File: src/rtl/seq_gen_if.sv
// Frame request / serial stream bundle between a stimulus master and seq_gen.
// The master drives the request side; the generator drives status and the stream.
interface seq_gen_if #(
   parameter int DW = 8
) ();
   logic                  start;
   logic [DW-1:0]         din;
   logic [$clog2(DW):0]   len;
   logic                  ready;
   logic                  A;
   logic                  a_vld;
   logic                  done;
   logic                  busy;

   modport master (output start, din, len, input ready, A, a_vld, done, busy);
   modport slave  (input start, din, len, output ready, A, a_vld, done, busy);
endinterface

File: src/rtl/seq_gen.sv
// Serial frame generator: captures a word on start and shifts len bits out on A,
// followed by GAP idle bit-times, feeding the sequence detectors.
module seq_gen #(
   parameter int DW        = 8,
   parameter int GAP       = 2,
   parameter int MSB_FIRST = 1
) (
   input logic      clk,
   input logic      rst_n,
   seq_gen_if.slave bus
);

   localparam int LW = $clog2(DW) + 1;
   localparam int GW = (GAP > 1) ? $clog2(GAP + 1) : 1;
   localparam logic [LW-1:0] DW_L     = LW'(DW);
   localparam logic [GW-1:0] GAP_LAST = GW'((GAP > 0) ? GAP - 1 : 0);

   typedef enum logic [1:0] {
      S_IDLE  = 2'd0,
      S_SHIFT = 2'd1,
      S_GAP   = 2'd2
   } state_t;

   state_t        state_r;
   state_t        state_nxt_s;
   logic [DW-1:0] sh_r;
   logic [DW-1:0] sh_nxt_s;
   logic [LW-1:0] cnt_r;
   logic [LW-1:0] cnt_nxt_s;
   logic [GW-1:0] gcnt_r;
   logic [GW-1:0] gcnt_nxt_s;
   logic          a_r;
   logic          a_nxt_s;
   logic          vld_r;
   logic          vld_nxt_s;
   logic          done_r;
   logic          done_nxt_s;
   logic          ready_r;
   logic          busy_r;

   logic [LW-1:0] len_eff_s;
   logic [DW-1:0] aligned_s;
   logic [DW-1:0] load_s;
   logic          first_s;
   logic          nbit_s;
   logic [DW-1:0] sh_shift_s;
   logic          accept_s;

   assign accept_s = bus.start && (state_r == S_IDLE);

   // Load path: clamp len, left-align MSB-first payloads so the first bit sits at DW-1.
   always_comb begin
      if ((bus.len == {LW{1'b0}}) || (bus.len > DW_L)) begin
         len_eff_s = DW_L;
      end else begin
         len_eff_s = bus.len;
      end
      if (MSB_FIRST != 0) begin
         aligned_s  = bus.din << (DW_L - len_eff_s);
         first_s    = aligned_s[DW-1];
         load_s     = aligned_s << 1;
         nbit_s     = sh_r[DW-1];
         sh_shift_s = sh_r << 1;
      end else begin
         aligned_s  = bus.din;
         first_s    = bus.din[0];
         load_s     = bus.din >> 1;
         nbit_s     = sh_r[0];
         sh_shift_s = sh_r >> 1;
      end
   end

   // State register plus registered outputs and datapath.
   always_ff @(posedge clk or negedge rst_n) begin
      if (!rst_n) begin
         state_r <= S_IDLE;
         sh_r    <= {DW{1'b0}};
         cnt_r   <= {LW{1'b0}};
         gcnt_r  <= {GW{1'b0}};
         a_r     <= 1'b0;
         vld_r   <= 1'b0;
         done_r  <= 1'b0;
         ready_r <= 1'b1;
         busy_r  <= 1'b0;
      end else begin
         state_r <= state_nxt_s;
         sh_r    <= sh_nxt_s;
         cnt_r   <= cnt_nxt_s;
         gcnt_r  <= gcnt_nxt_s;
         a_r     <= a_nxt_s;
         vld_r   <= vld_nxt_s;
         done_r  <= done_nxt_s;
         ready_r <= (state_nxt_s == S_IDLE);
         busy_r  <= (state_nxt_s != S_IDLE);
      end
   end

   // Next-state logic; cnt_r holds the bits still to send after the one on A.
   always_comb begin
      state_nxt_s = S_IDLE;
      case (state_r)
         S_IDLE: begin
            if (accept_s) begin
               state_nxt_s = S_SHIFT;
            end else begin
               state_nxt_s = S_IDLE;
            end
         end
         S_SHIFT: begin
            if (cnt_r != {LW{1'b0}}) begin
               state_nxt_s = S_SHIFT;
            end else if (GAP == 0) begin
               state_nxt_s = S_IDLE;
            end else begin
               state_nxt_s = S_GAP;
            end
         end
         S_GAP: begin
            if (gcnt_r == {GW{1'b0}}) begin
               state_nxt_s = S_IDLE;
            end else begin
               state_nxt_s = S_GAP;
            end
         end
         default: state_nxt_s = S_IDLE;
      endcase
   end

   // Next values of the registered outputs, shifter and counters.
   always_comb begin
      a_nxt_s    = 1'b0;
      vld_nxt_s  = 1'b0;
      done_nxt_s = 1'b0;
      sh_nxt_s   = sh_r;
      cnt_nxt_s  = cnt_r;
      gcnt_nxt_s = gcnt_r;
      case (state_r)
         S_IDLE: begin
            if (accept_s) begin
               a_nxt_s   = first_s;
               vld_nxt_s = 1'b1;
               sh_nxt_s  = load_s;
               cnt_nxt_s = len_eff_s - LW'(1);
            end else begin
               sh_nxt_s  = sh_r;
            end
         end
         S_SHIFT: begin
            if (cnt_r != {LW{1'b0}}) begin
               a_nxt_s   = nbit_s;
               vld_nxt_s = 1'b1;
               sh_nxt_s  = sh_shift_s;
               cnt_nxt_s = cnt_r - LW'(1);
            end else begin
               done_nxt_s = 1'b1;
               sh_nxt_s   = {DW{1'b0}};
               gcnt_nxt_s = GAP_LAST;
            end
         end
         S_GAP: begin
            if (gcnt_r != {GW{1'b0}}) begin
               gcnt_nxt_s = gcnt_r - GW'(1);
            end else begin
               gcnt_nxt_s = {GW{1'b0}};
            end
         end
         default: begin
            sh_nxt_s   = {DW{1'b0}};
            cnt_nxt_s  = {LW{1'b0}};
            gcnt_nxt_s = {GW{1'b0}};
         end
      endcase
   end

   assign bus.A     = a_r;
   assign bus.a_vld = vld_r;
   assign bus.done  = done_r;
   assign bus.ready = ready_r;
   assign bus.busy  = busy_r;

endmodule
File: src/flat_wrapper.sv
// flat-port wrapper written by rule: the top's interface ports become plain ports
module seq_gen_flat 
#(
   parameter int DW        = 8,
   parameter int GAP       = 2,
   parameter int MSB_FIRST = 1
)
  (clk, rst_n, bus_start, bus_din, bus_len, bus_ready, bus_A, bus_a_vld, bus_done, bus_busy);
  seq_gen_if #(.DW(DW)) bus_i ();
  input logic clk;
  input logic rst_n;
  input wire logic [$bits(bus_i.start)-1:0] bus_start;
  input wire logic [$bits(bus_i.din)-1:0] bus_din;
  input wire logic [$bits(bus_i.len)-1:0] bus_len;
  output wire logic [$bits(bus_i.ready)-1:0] bus_ready;
  output wire logic [$bits(bus_i.A)-1:0] bus_A;
  output wire logic [$bits(bus_i.a_vld)-1:0] bus_a_vld;
  output wire logic [$bits(bus_i.done)-1:0] bus_done;
  output wire logic [$bits(bus_i.busy)-1:0] bus_busy;
  assign bus_i.start = bus_start;
  assign bus_i.din = bus_din;
  assign bus_i.len = bus_len;
  assign bus_ready = bus_i.ready;
  assign bus_A = bus_i.A;
  assign bus_a_vld = bus_i.a_vld;
  assign bus_done = bus_i.done;
  assign bus_busy = bus_i.busy;
  seq_gen #(.DW(DW), .GAP(GAP), .MSB_FIRST(MSB_FIRST)) u_core (.clk(clk), .rst_n(rst_n), .bus(bus_i));
endmodule
File: config.mk
export PLATFORM = ihp-sg13g2
export DESIGN_NAME = seq_gen_flat
export DESIGN_NICKNAME = d
export VERILOG_FILES = /design/src/rtl/seq_gen_if.sv /design/src/rtl/seq_gen.sv /design/src/flat_wrapper.sv
export SDC_FILE = /design/constraint.sdc
export NUM_CORES = 1
export LEC_CHECK = 0
export ABC_CLOCK_PERIOD_IN_PS = 1500
export BUFFER_PORTS_ARGS = -buffer_cell sg13g2_buf_4
export CORE_AREA = 30 30 93 96
export CTS_BUF_LIST = sg13g2_buf_4 sg13g2_buf_8
export DETAILED_ROUTE_END_ITERATION = 16
export DIE_AREA = 0 0 123 126
export PLACE_DENSITY = 0.86
export SLEW_MARGIN = 25
export SYNTH_ARGS = -nofsm -noshare
export SYNTH_HDL_FRONTEND = slang
export SYNTH_SLANG_ARGS = --single-unit
File: constraint.sdc
create_clock -name clk -period 1.5 [get_ports clk]
set_input_delay 0.225 -clock clk [delete_from_list [all_inputs] [get_ports clk]]
set_output_delay 0.225 -clock clk [all_outputs]
set_load 0.01 [all_outputs]
Yosys cells after proc, flatten, opt, wreduce, memory -nomap -nowiden
Index checks and enable logic that the tools add are counted.

Bits in registers: 21. Output and inout port bits: 5.

Shift operators: 1. Bitwise logic cells: 2. Eq/ne operators: 5. Add/sub/neg operators: 4. Muxes and demuxes: 22. Reductions and logical operators: 12. $lt $le $gt $ge: 1.

Operators with widths (count): one-hot mux 8 bit (3 select lines) (1); 2-to-1 mux 8 bit (2); 2-to-1 mux 4 bit (3); one-hot mux 2 bit (3 select lines) (2); one-hot mux 4 bit (3 select lines) (1); 2-to-1 mux 2 bit (4); << shifter 8 x 4 -> 8 bit (1); subtractor 4 x 1 -> 4 bit, second input constant (2); 2-to-1 mux 1 bit (7); logical NOT 2 bit (3); greater-than comparator 4 bit, second input constant (1); logical NOT 4 bit (1); inequality test 2 x 1 -> 1 bit, second input constant (2); one-hot mux 1 bit (2 select lines) (2); AND reduction 2 bit (2); nonzero test 2 bit (2); nonzero test 4 bit (1); subtractor 4 bit, first input constant (1); AND reduction 3 bit (1); == test 2 x 1 -> 1 bit, second input constant (1); == test 2 bit, second input constant (1); inequality test 2 bit, second input constant (1); inverter 1 bit (2); subtractor 2 x 1 -> 2 bit, second input constant (1); 2 further kinds (2).

Longest topological paths before layout
Gate-level depths: netlist (run 1).

Word-level depth: 7. Gate-level depth with buffers: 6. Depth with buffers taken out: 5.

Worst setup path after synthesis (run 1)
No wires, ideal clock.

Path type: input to register. Start point: input port bus_len[1]. End point: register u_core.sh_r[4]. Stages: 6. Buffers on the path: 1. Arrival: 0.828 ns. Setup slack: 0.545 ns. Data required time: 1.374 ns. Path through: o21ai_1 nand3b_1 and2_1 buf_4 a221oi_1 a21oi_1.

Word-level cells in the longest chain between the ends: 7. Elaborated cells between the ends (all ways): 8. Those cells by class: add/sub (1); order compare (1); shift (1); mux (3); reduce/logical (2).

RTL lines: start, declared (RTL line flat_wrapper.sv:14) `input wire logic [$bits(bus_i.len)-1:0] bus_len;`; greater-than comparator 4 bit or logical NOT 4 bit (tied branches) (RTL line seq_gen.sv:53) `if ((bus.len == {LW{1'b0}}) || (bus.len > DW_L)) begin`; logical OR 1 bit (RTL line seq_gen.sv:53); 2-to-1 mux 4 bit * (RTL line seq_gen.sv:53); subtractor 4 bit * (RTL line seq_gen.sv:59) `aligned_s = bus.din << (DW_L - len_eff_s);`; << shifter 8 x 4 -> 8 bit * (RTL line seq_gen.sv:59); 2-to-1 mux 8 bit * (RTL line seq_gen.sv:139) `if (accept_s) begin`; one-hot mux 8 bit (3 select lines) * (RTL line seq_gen.sv:137) `case (state_r)`; end signal, assigned (RTL line seq_gen.sv:77) `sh_r <= {DW{1'b0}};`; end signal, assigned (RTL line seq_gen.sv:87) `sh_r <= sh_nxt_s;`; end, declared (RTL line seq_gen.sv:26) `logic [DW-1:0] sh_r;`.

Mark *: on every way between the ends. The rest lies on a longest branch, timed or not. The select of a mux whose other input is x is not followed. A chain may end at the register's enable or synchronous reset.

Worst setup path in the final report (run 1)
Start point: register u_core.cnt_r[0]. End point: register u_core.sh_r[7].

Word-level cells in the longest chain between the ends: 3.

RTL lines: start, declared (RTL line seq_gen.sv:28) `logic [LW-1:0] cnt_r;`; start signal, assigned (RTL line seq_gen.sv:78) `cnt_r <= {LW{1'b0}};`; start signal, assigned (RTL line seq_gen.sv:88) `cnt_r <= cnt_nxt_s;`; nonzero test 4 bit (RTL line seq_gen.sv:149) `if (cnt_r != {LW{1'b0}}) begin`; 2-to-1 mux 8 bit (RTL line seq_gen.sv:149); one-hot mux 8 bit (3 select lines) (RTL line seq_gen.sv:137).

No other way between the ends.

==> results of run 1 <==
==> cell type report <==
cell class / count / area share, %
multi-input cells: 102 / 41.2
flip-flops and latches: 19 / 37.8
repair buffers: 29 / 14.2
inverters: 16 / 3.54
clock buffers: 5 / 2.95
clock inverters: 1 / 0.221
==> worst max-delay path, stage by stage, from the launching register on <==
cell and delay [ns]:
dfrbpq_1 0.20, nor4_1 0.27, nor2_2 0.08, buf_1 0.15, a221oi_1 0.21, a22oi_1 0.08
==> stage by stage <==
| step | power, mW | cell area [um2] | hold WS, ns | worst slack, ns |
|---|---|---|---|---|
| final | 1.94 | 2460 | 0.234 | 0.383 |
| after global routing | 2.06 | 2460 | 0.236 | 0.224 |
| after CTS | 1.95 | 2460 | 0.234 | 0.380 |
| after detailed placement | 1.71 | 2380 | 0.273 | 0.286 |
| after global placement | 1.68 | 2380 | 0.271 | 0.341 |
| after floorplan | 1.51 | 2110 | 0.253 | 0.545 |
==> worst min path at each step <==
stage          cells after the start                        start                      endpoint  slack (ns)
2_1_floorplan                      2  u_core.cnt_r[3]$_DFFE_PN0P_   u_core.cnt_r[3]$_DFFE_PN0P_        0.25
3_3_place_gp                       2  u_core.cnt_r[3]$_DFFE_PN0P_   u_core.cnt_r[3]$_DFFE_PN0P_        0.27
3_5_place_dp                       2  u_core.cnt_r[3]$_DFFE_PN0P_   u_core.cnt_r[3]$_DFFE_PN0P_        0.27
4_1_cts                            3                   bus_din[0]    u_core.sh_r[1]$_DFFE_PN0P_        0.23
5_1_grt                            1                        rst_n  u_core.gcnt_r[0]$_DFFE_PN0P_        0.24
6_report                           3                   bus_din[0]    u_core.sh_r[1]$_DFFE_PN0P_        0.23
==> cell families (layout without fill, tap and decap cells) <==
family                    Yosys count  after routing  synth area share, %
DFF                                19             19                 44.2
muxes                               4              4                 3.44
buffers and inverters              22             51                 7.75
xor gates and xnor gates            1              1                0.689
and+or+nand+nor                    52             52                 21.8
AOI/OAI and AO/OA                  45             45                 22.2
==> sequential cells by signal, indices dropped and copies added, names as in the netlist <==
register,count
u_core.bus.busy,1
u_core.bus.a_vld,1
u_core.gcnt_r,2
u_core.sh_r,7
u_core.bus.ready,1
u_core.cnt_r,4
u_core.bus.done,1
u_core.state_r,1
u_core.bus.A,1
==> power by group through the flow <==
stage	clock network (mW)	logic (mW)	registers [mW]
after global placement	0	0.624	1.06
after CTS	0.238	0.654	1.06
after global routing	0.255	0.737	1.07
after floorplan	0	0.458	1.05
after detailed placement	0	0.644	1.07
final	0.235	0.653	1.06
==> layer usage <==
layer	up-vias	track usage, %	wire length (um)
Metal5	-	0	0
Metal4	0	0.0896	203
Metal2	511	9.23	1880
Metal3	33	6.26	2020
Metal1	571	-	-
==> layout by cell type, fill, tap and decap left out, drive strengths merged, types with 2 or more instances in the layout <==
| master | instances |
|---|---|
| mux2 | 4 |
| and2 | 3 |
| a22oi | 11 |
| inv | 17 |
| a21o | 2 |
| or3 | 2 |
| dfrbpq | 19 |
| nor3 | 2 |
| buf | 34 |
| or2 | 4 |
| a21oi | 9 |
| nor2 | 11 |
| o21ai | 18 |
| a221oi | 5 |
| nand2 | 12 |
| nor2b | 5 |
| nand3 | 5 |
| nand2b | 4 |
==> flow_summary.ini, run 1 <==
[final_layout]
diodes = 0
synthToLayoutAreaGrowth_pct = 16.7
final_util_pct = 61.4
drive_above_1_share_pct = 16.9
nets = 188
n_fill_cell = 217
seqCellArea_um2 = 931
fin_cells = 172
multiInputGateArea_um2 = 1010

[yosys]
yosysSeqAreaShare_pct = 44.2
synth.most_common_cell = dfrbpq_1
ys_types = 29
synth_top_area_share_pct = 44.2
synth_nets = 158
ys_seq_elements = 19
synthesis.area_per_instance_um2 = 14.7
synth_common_cells = dfrbpq_1 (19), o21ai_1 (18), inv_1 (16), nand2_1 (12), a22oi_1 (11)
synth_top_cell_by_area = dfrbpq_1
ys.flop_type = dfrbpq_1
synthTopCellsByArea = dfrbpq_1 (44%), o21ai_1 (7.7%), a22oi_1 (5.7%), inv_1 (4.1%), nand2_1 (4.1%)
mappedNetlistArea_um2 = 2110
synth_cells = 143
ys_warn_count = 1

[clocking]
cts_setup_buffers = 0
clk_latency_ns = 0.19
path_clk_slew_ns = 0.04
cts_root_buf = buf_4
cts-resized-gates = 0
clock_sinks = 19
cts_buffers = 5
clockBufferDepth = 2
htreeDepth = 2
ctsHoldBuffers = 0
cts_tree = built

[timing]
finalSetupTns_ns = 0
hold_viol_final = 0
relSlewSlack_pct = 89.6
setup_viol = 0
drv_fanout = 0
fin_skew_ns = 0.00362
fmaxAchievable_ghz = 0.895
slew_viol_final = 0
period_minus_slack_ns = 1.12
rsz0062_at_grt = no
worstMarginPinSlew_ns = 0.260
min_period_over_period_pct = 74.4

[floorplanning]
die_w_um = 123
die_area_um2 = 15500
io_pins = 20
nWellTaps = 0
die_h_um = 126
design.core.area_um2 = 4010
rows = 17
start_util_pct = 52.6

[worst_setup_path]
startpoint_type = register
setup.reg_to_reg.worst_slack_ns = 0.38
reg2regPathDepth = 5
path_max_fanout = 8
cp-end-kind = register
crit_path_start = u_core.cnt_r[0]$_DFFE_PN0P_
cp-endpoint = u_core.sh_r[7]$_DFFE_PN0P_
crit_arrival_ns = 1.17
critPathKind = register to register
reg2reg_to = u_core.sh_r[7]$_DFFE_PN0P_
cp.required_ns = 1.56
r2r_start = u_core.cnt_r[0]$_DFFE_PN0P_

[pwr]
clkPwrFrac_pct = 12.1
power.internal_mw = 1.39
leakagePower_nw = 111
power_frac_comb_pct = 33.6
switchingPower_mw = 0.557
ir_drop_v = 0.00654
netSwitchingFraction_pct = 28.7
pwr-share-seq_pct = 54.3
power_density_nw_per_um2 = 790

[global_routing]
overflow = 0
grt_usage_pct = 3.80
grt_pass1_vias = 1083
grt_max_degree = 9
antenna_found_initial = 0
grt_first_pass_wirelength_um = 6670

[place]
hpwl_um = 3410
dpl.cell_count = 166
io_buffer_count = 19
routabilityCongestion = 0.519

[drt]
dr.pass1.iters = 4
ant_nets = 0
drtIter0Drc = 109
drcViolationCount = 0
avgRoutedWirePerCell_um = 23.8
routed_wl_um = 4100
vias = 1115
via_per_inst = 6.48

[hold_path]
hold_class = input port to register

[outcome]
outcome = finished, final reports clean

[flow_run]
cap_violations = 0
(Power assumes the default switching activity.)
==> run 2: changes to the inputs <==
--- a/config.mk
+++ b/config.mk
@@ -5,7 +5,7 @@
 export SDC_FILE = /design/constraint.sdc
 export NUM_CORES = 1
 export LEC_CHECK = 0
-export ABC_CLOCK_PERIOD_IN_PS = 1500
+export ABC_CLOCK_PERIOD_IN_PS = 1100
 export BUFFER_PORTS_ARGS = -buffer_cell sg13g2_buf_4
 export CORE_AREA = 30 30 93 96
 export CTS_BUF_LIST = sg13g2_buf_4 sg13g2_buf_8
==> constraint.sdc (replaced) <==
create_clock -name clk -period 1.1 [get_ports clk]
set_input_delay 0.165 -clock clk [delete_from_list [all_inputs] [get_ports clk]]
set_output_delay 0.165 -clock clk [all_outputs]
set_load 0.01 [all_outputs]
==> run 2 against run 1 <==
Die area is the same. Maximum frequency rose by 7.7%. Power is 37% higher. Register-to-register slack got worse by 0.32 ns. Critical path type unchanged. Critical endpoint unchanged. Largest power group unchanged.
==> flow_summary.ini, run 2 (same netlist as run 1, synthesis figures left out) <==
[drt]
via_per_inst = 6.41
drcViolationCount = 0
dr.pass1.iters = 4
avgRoutedWirePerCell_um = 24.2
drtIter0Drc = 79
ant_nets = 0
vias = 1141
routed_wl_um = 4320

[clocking]
cts_setup_buffers = 0
ctsHoldBuffers = 0
cts_tree = built
cts_root_buf = buf_4
clk_latency_ns = 0.18
cts_buffers = 5
clockBufferDepth = 2
path_clk_slew_ns = 0.04
htreeDepth = 2
clock_sinks = 19
cts-resized-gates = 0

[hold_path]
hold_depth = 3
hold_class = input port to register
hp-start = bus_din[0]
hold_end = u_core.sh_r[1]$_DFFE_PN0P_

[timing]
period_minus_slack_ns = 1.04
rsz0062_at_grt = no
drv_fanout = 0
finalSetupTns_ns = 0
worstMarginPinSlew_ns = 0.257
fmaxAchievable_ghz = 0.964
min_period_over_period_pct = 94.3
slew_viol_final = 0
fin_ws_ns = 0.0628
relSlewSlack_pct = 89.8
hold_viol_final = 0
fin_skew_ns = 0.00220
setup_viol = 0
fin_worst_hold_slack_ns = 0.174

[place]
dpl_cell_area_um2 = 2430
dp_slack_ns = 0.0743
io_buffer_count = 19
dpl.cell_count = 172
routabilityCongestion = 0.524
hpwl_um = 3590

[floorplanning]
die_area_um2 = 15500
io_pins = 20
design.core.area_um2 = 4010
die_w_um = 123
die_h_um = 126
nWellTaps = 0
start_util_pct = 52.6
rows = 17

[worst_setup_path]
slowest_stage = nor4_1
reg2reg_to = u_core.sh_r[7]$_DFFE_PN0P_
critical_path.max_stage_delay_ns = 0.27
crit_arrival_ns = 1.09
reg2regPathDepth = 4
cp-end-kind = register
cp.required_ns = 1.15
path_max_fanout = 8
setup.reg_to_reg.worst_slack_ns = 0.06
critPathKind = register to register
r2r_start = u_core.cnt_r[0]$_DFFE_PN0P_
startpoint_type = register
cp_cell_sequence = nor4_1 -> nor2_2 -> a221oi_1 -> a22oi_1

[final_layout]
diodes = 0
largest_reg_flops = 7
final_util_pct = 62.6
nets = 194
final_common_cell = buf_4
fin_cells = 178
largest_register = u_core.sh_r
final_cell_mix = buf_4 (25), dfrbpq_1 (19), o21ai_1 (18)
drive_above_1_share_pct = 16.3
final_area_um2 = 2510
reg_top3 = u_core.sh_r: 7 flops, u_core.cnt_r: 4 flops, u_core.gcnt_r: 2 flops
synthToLayoutAreaGrowth_pct = 19.0

[global_routing]
overflow = 0
grt_usage_pct = 3.92
grt_pass1_vias = 1146
antenna_found_initial = 0
grt_first_pass_wirelength_um = 6950
grt_max_degree = 9
use_metal4_pct = 0.209
top_usage_layer = Metal2
use_metal3_pct = 6.26
metal2_usage_pct = 9.65

[pwr]
leakagePower_nw = 110
ir_drop_v = 0.00787
power_density_nw_per_um2 = 1060
finalPower_mw = 2.66

[outcome]
outcome = finished, final reports clean

[flow_run]
cap_violations = 0
-- run 2: cell count changes in the layout (fill, tap and decap cells not counted) --
cell and delta:
buf_1 +6, buf_2 -1, buf_4 +1
-- run 2: final cells by class --
class,count,area [um2]
clock buffers,5,72.6
clock inverters,1,5.44
fillers,209,1500
inverters,16,87.1
multi-input cells,102,1010
flip-flops and latches,19,931
repair buffers,35,399
-- run 2: worst max-delay path by stage --
stage                     slack, ns                          end                        start  cells past startpoint
after global placement         0.11   u_core.sh_r[4]$_DFFE_PN0P_                   bus_len[1]                      7
final                          0.06   u_core.sh_r[7]$_DFFE_PN0P_  u_core.cnt_r[0]$_DFFE_PN0P_                      4
after floorplan                0.18  u_core.cnt_r[1]$_DFFE_PN0P_   u_core.bus.a_vld$_DFF_PN0_                      6
after global routing         0.0005   u_core.sh_r[2]$_DFFE_PN0P_  u_core.cnt_r[0]$_DFFE_PN0P_                      5
after detailed placement       0.07   u_core.sh_r[2]$_DFFE_PN0P_                   bus_len[0]                      7
after CTS                      0.07   u_core.sh_r[7]$_DFFE_PN0P_  u_core.cnt_r[0]$_DFFE_PN0P_                      4
-- run 2: worst max-delay path, delay by kind of cell (launching register included) --
family             cells  cell delay (ns)
DFF                    1             0.21
and+or+nand+nor        2             0.43
AOI/OAI and AO/OA      2             0.28
-- run 2: layer usage --
layer,wire length [um],vias to the layer above
Metal1,-,586
Metal4,195,0
Metal5,0,-
Metal3,2040,39
Metal2,2080,516
-- run 2: where the power goes --
part,switching (mW),internal [mW]
logic,0.498,0.390
registers,0.122,1.34
clock network,0.139,0.169
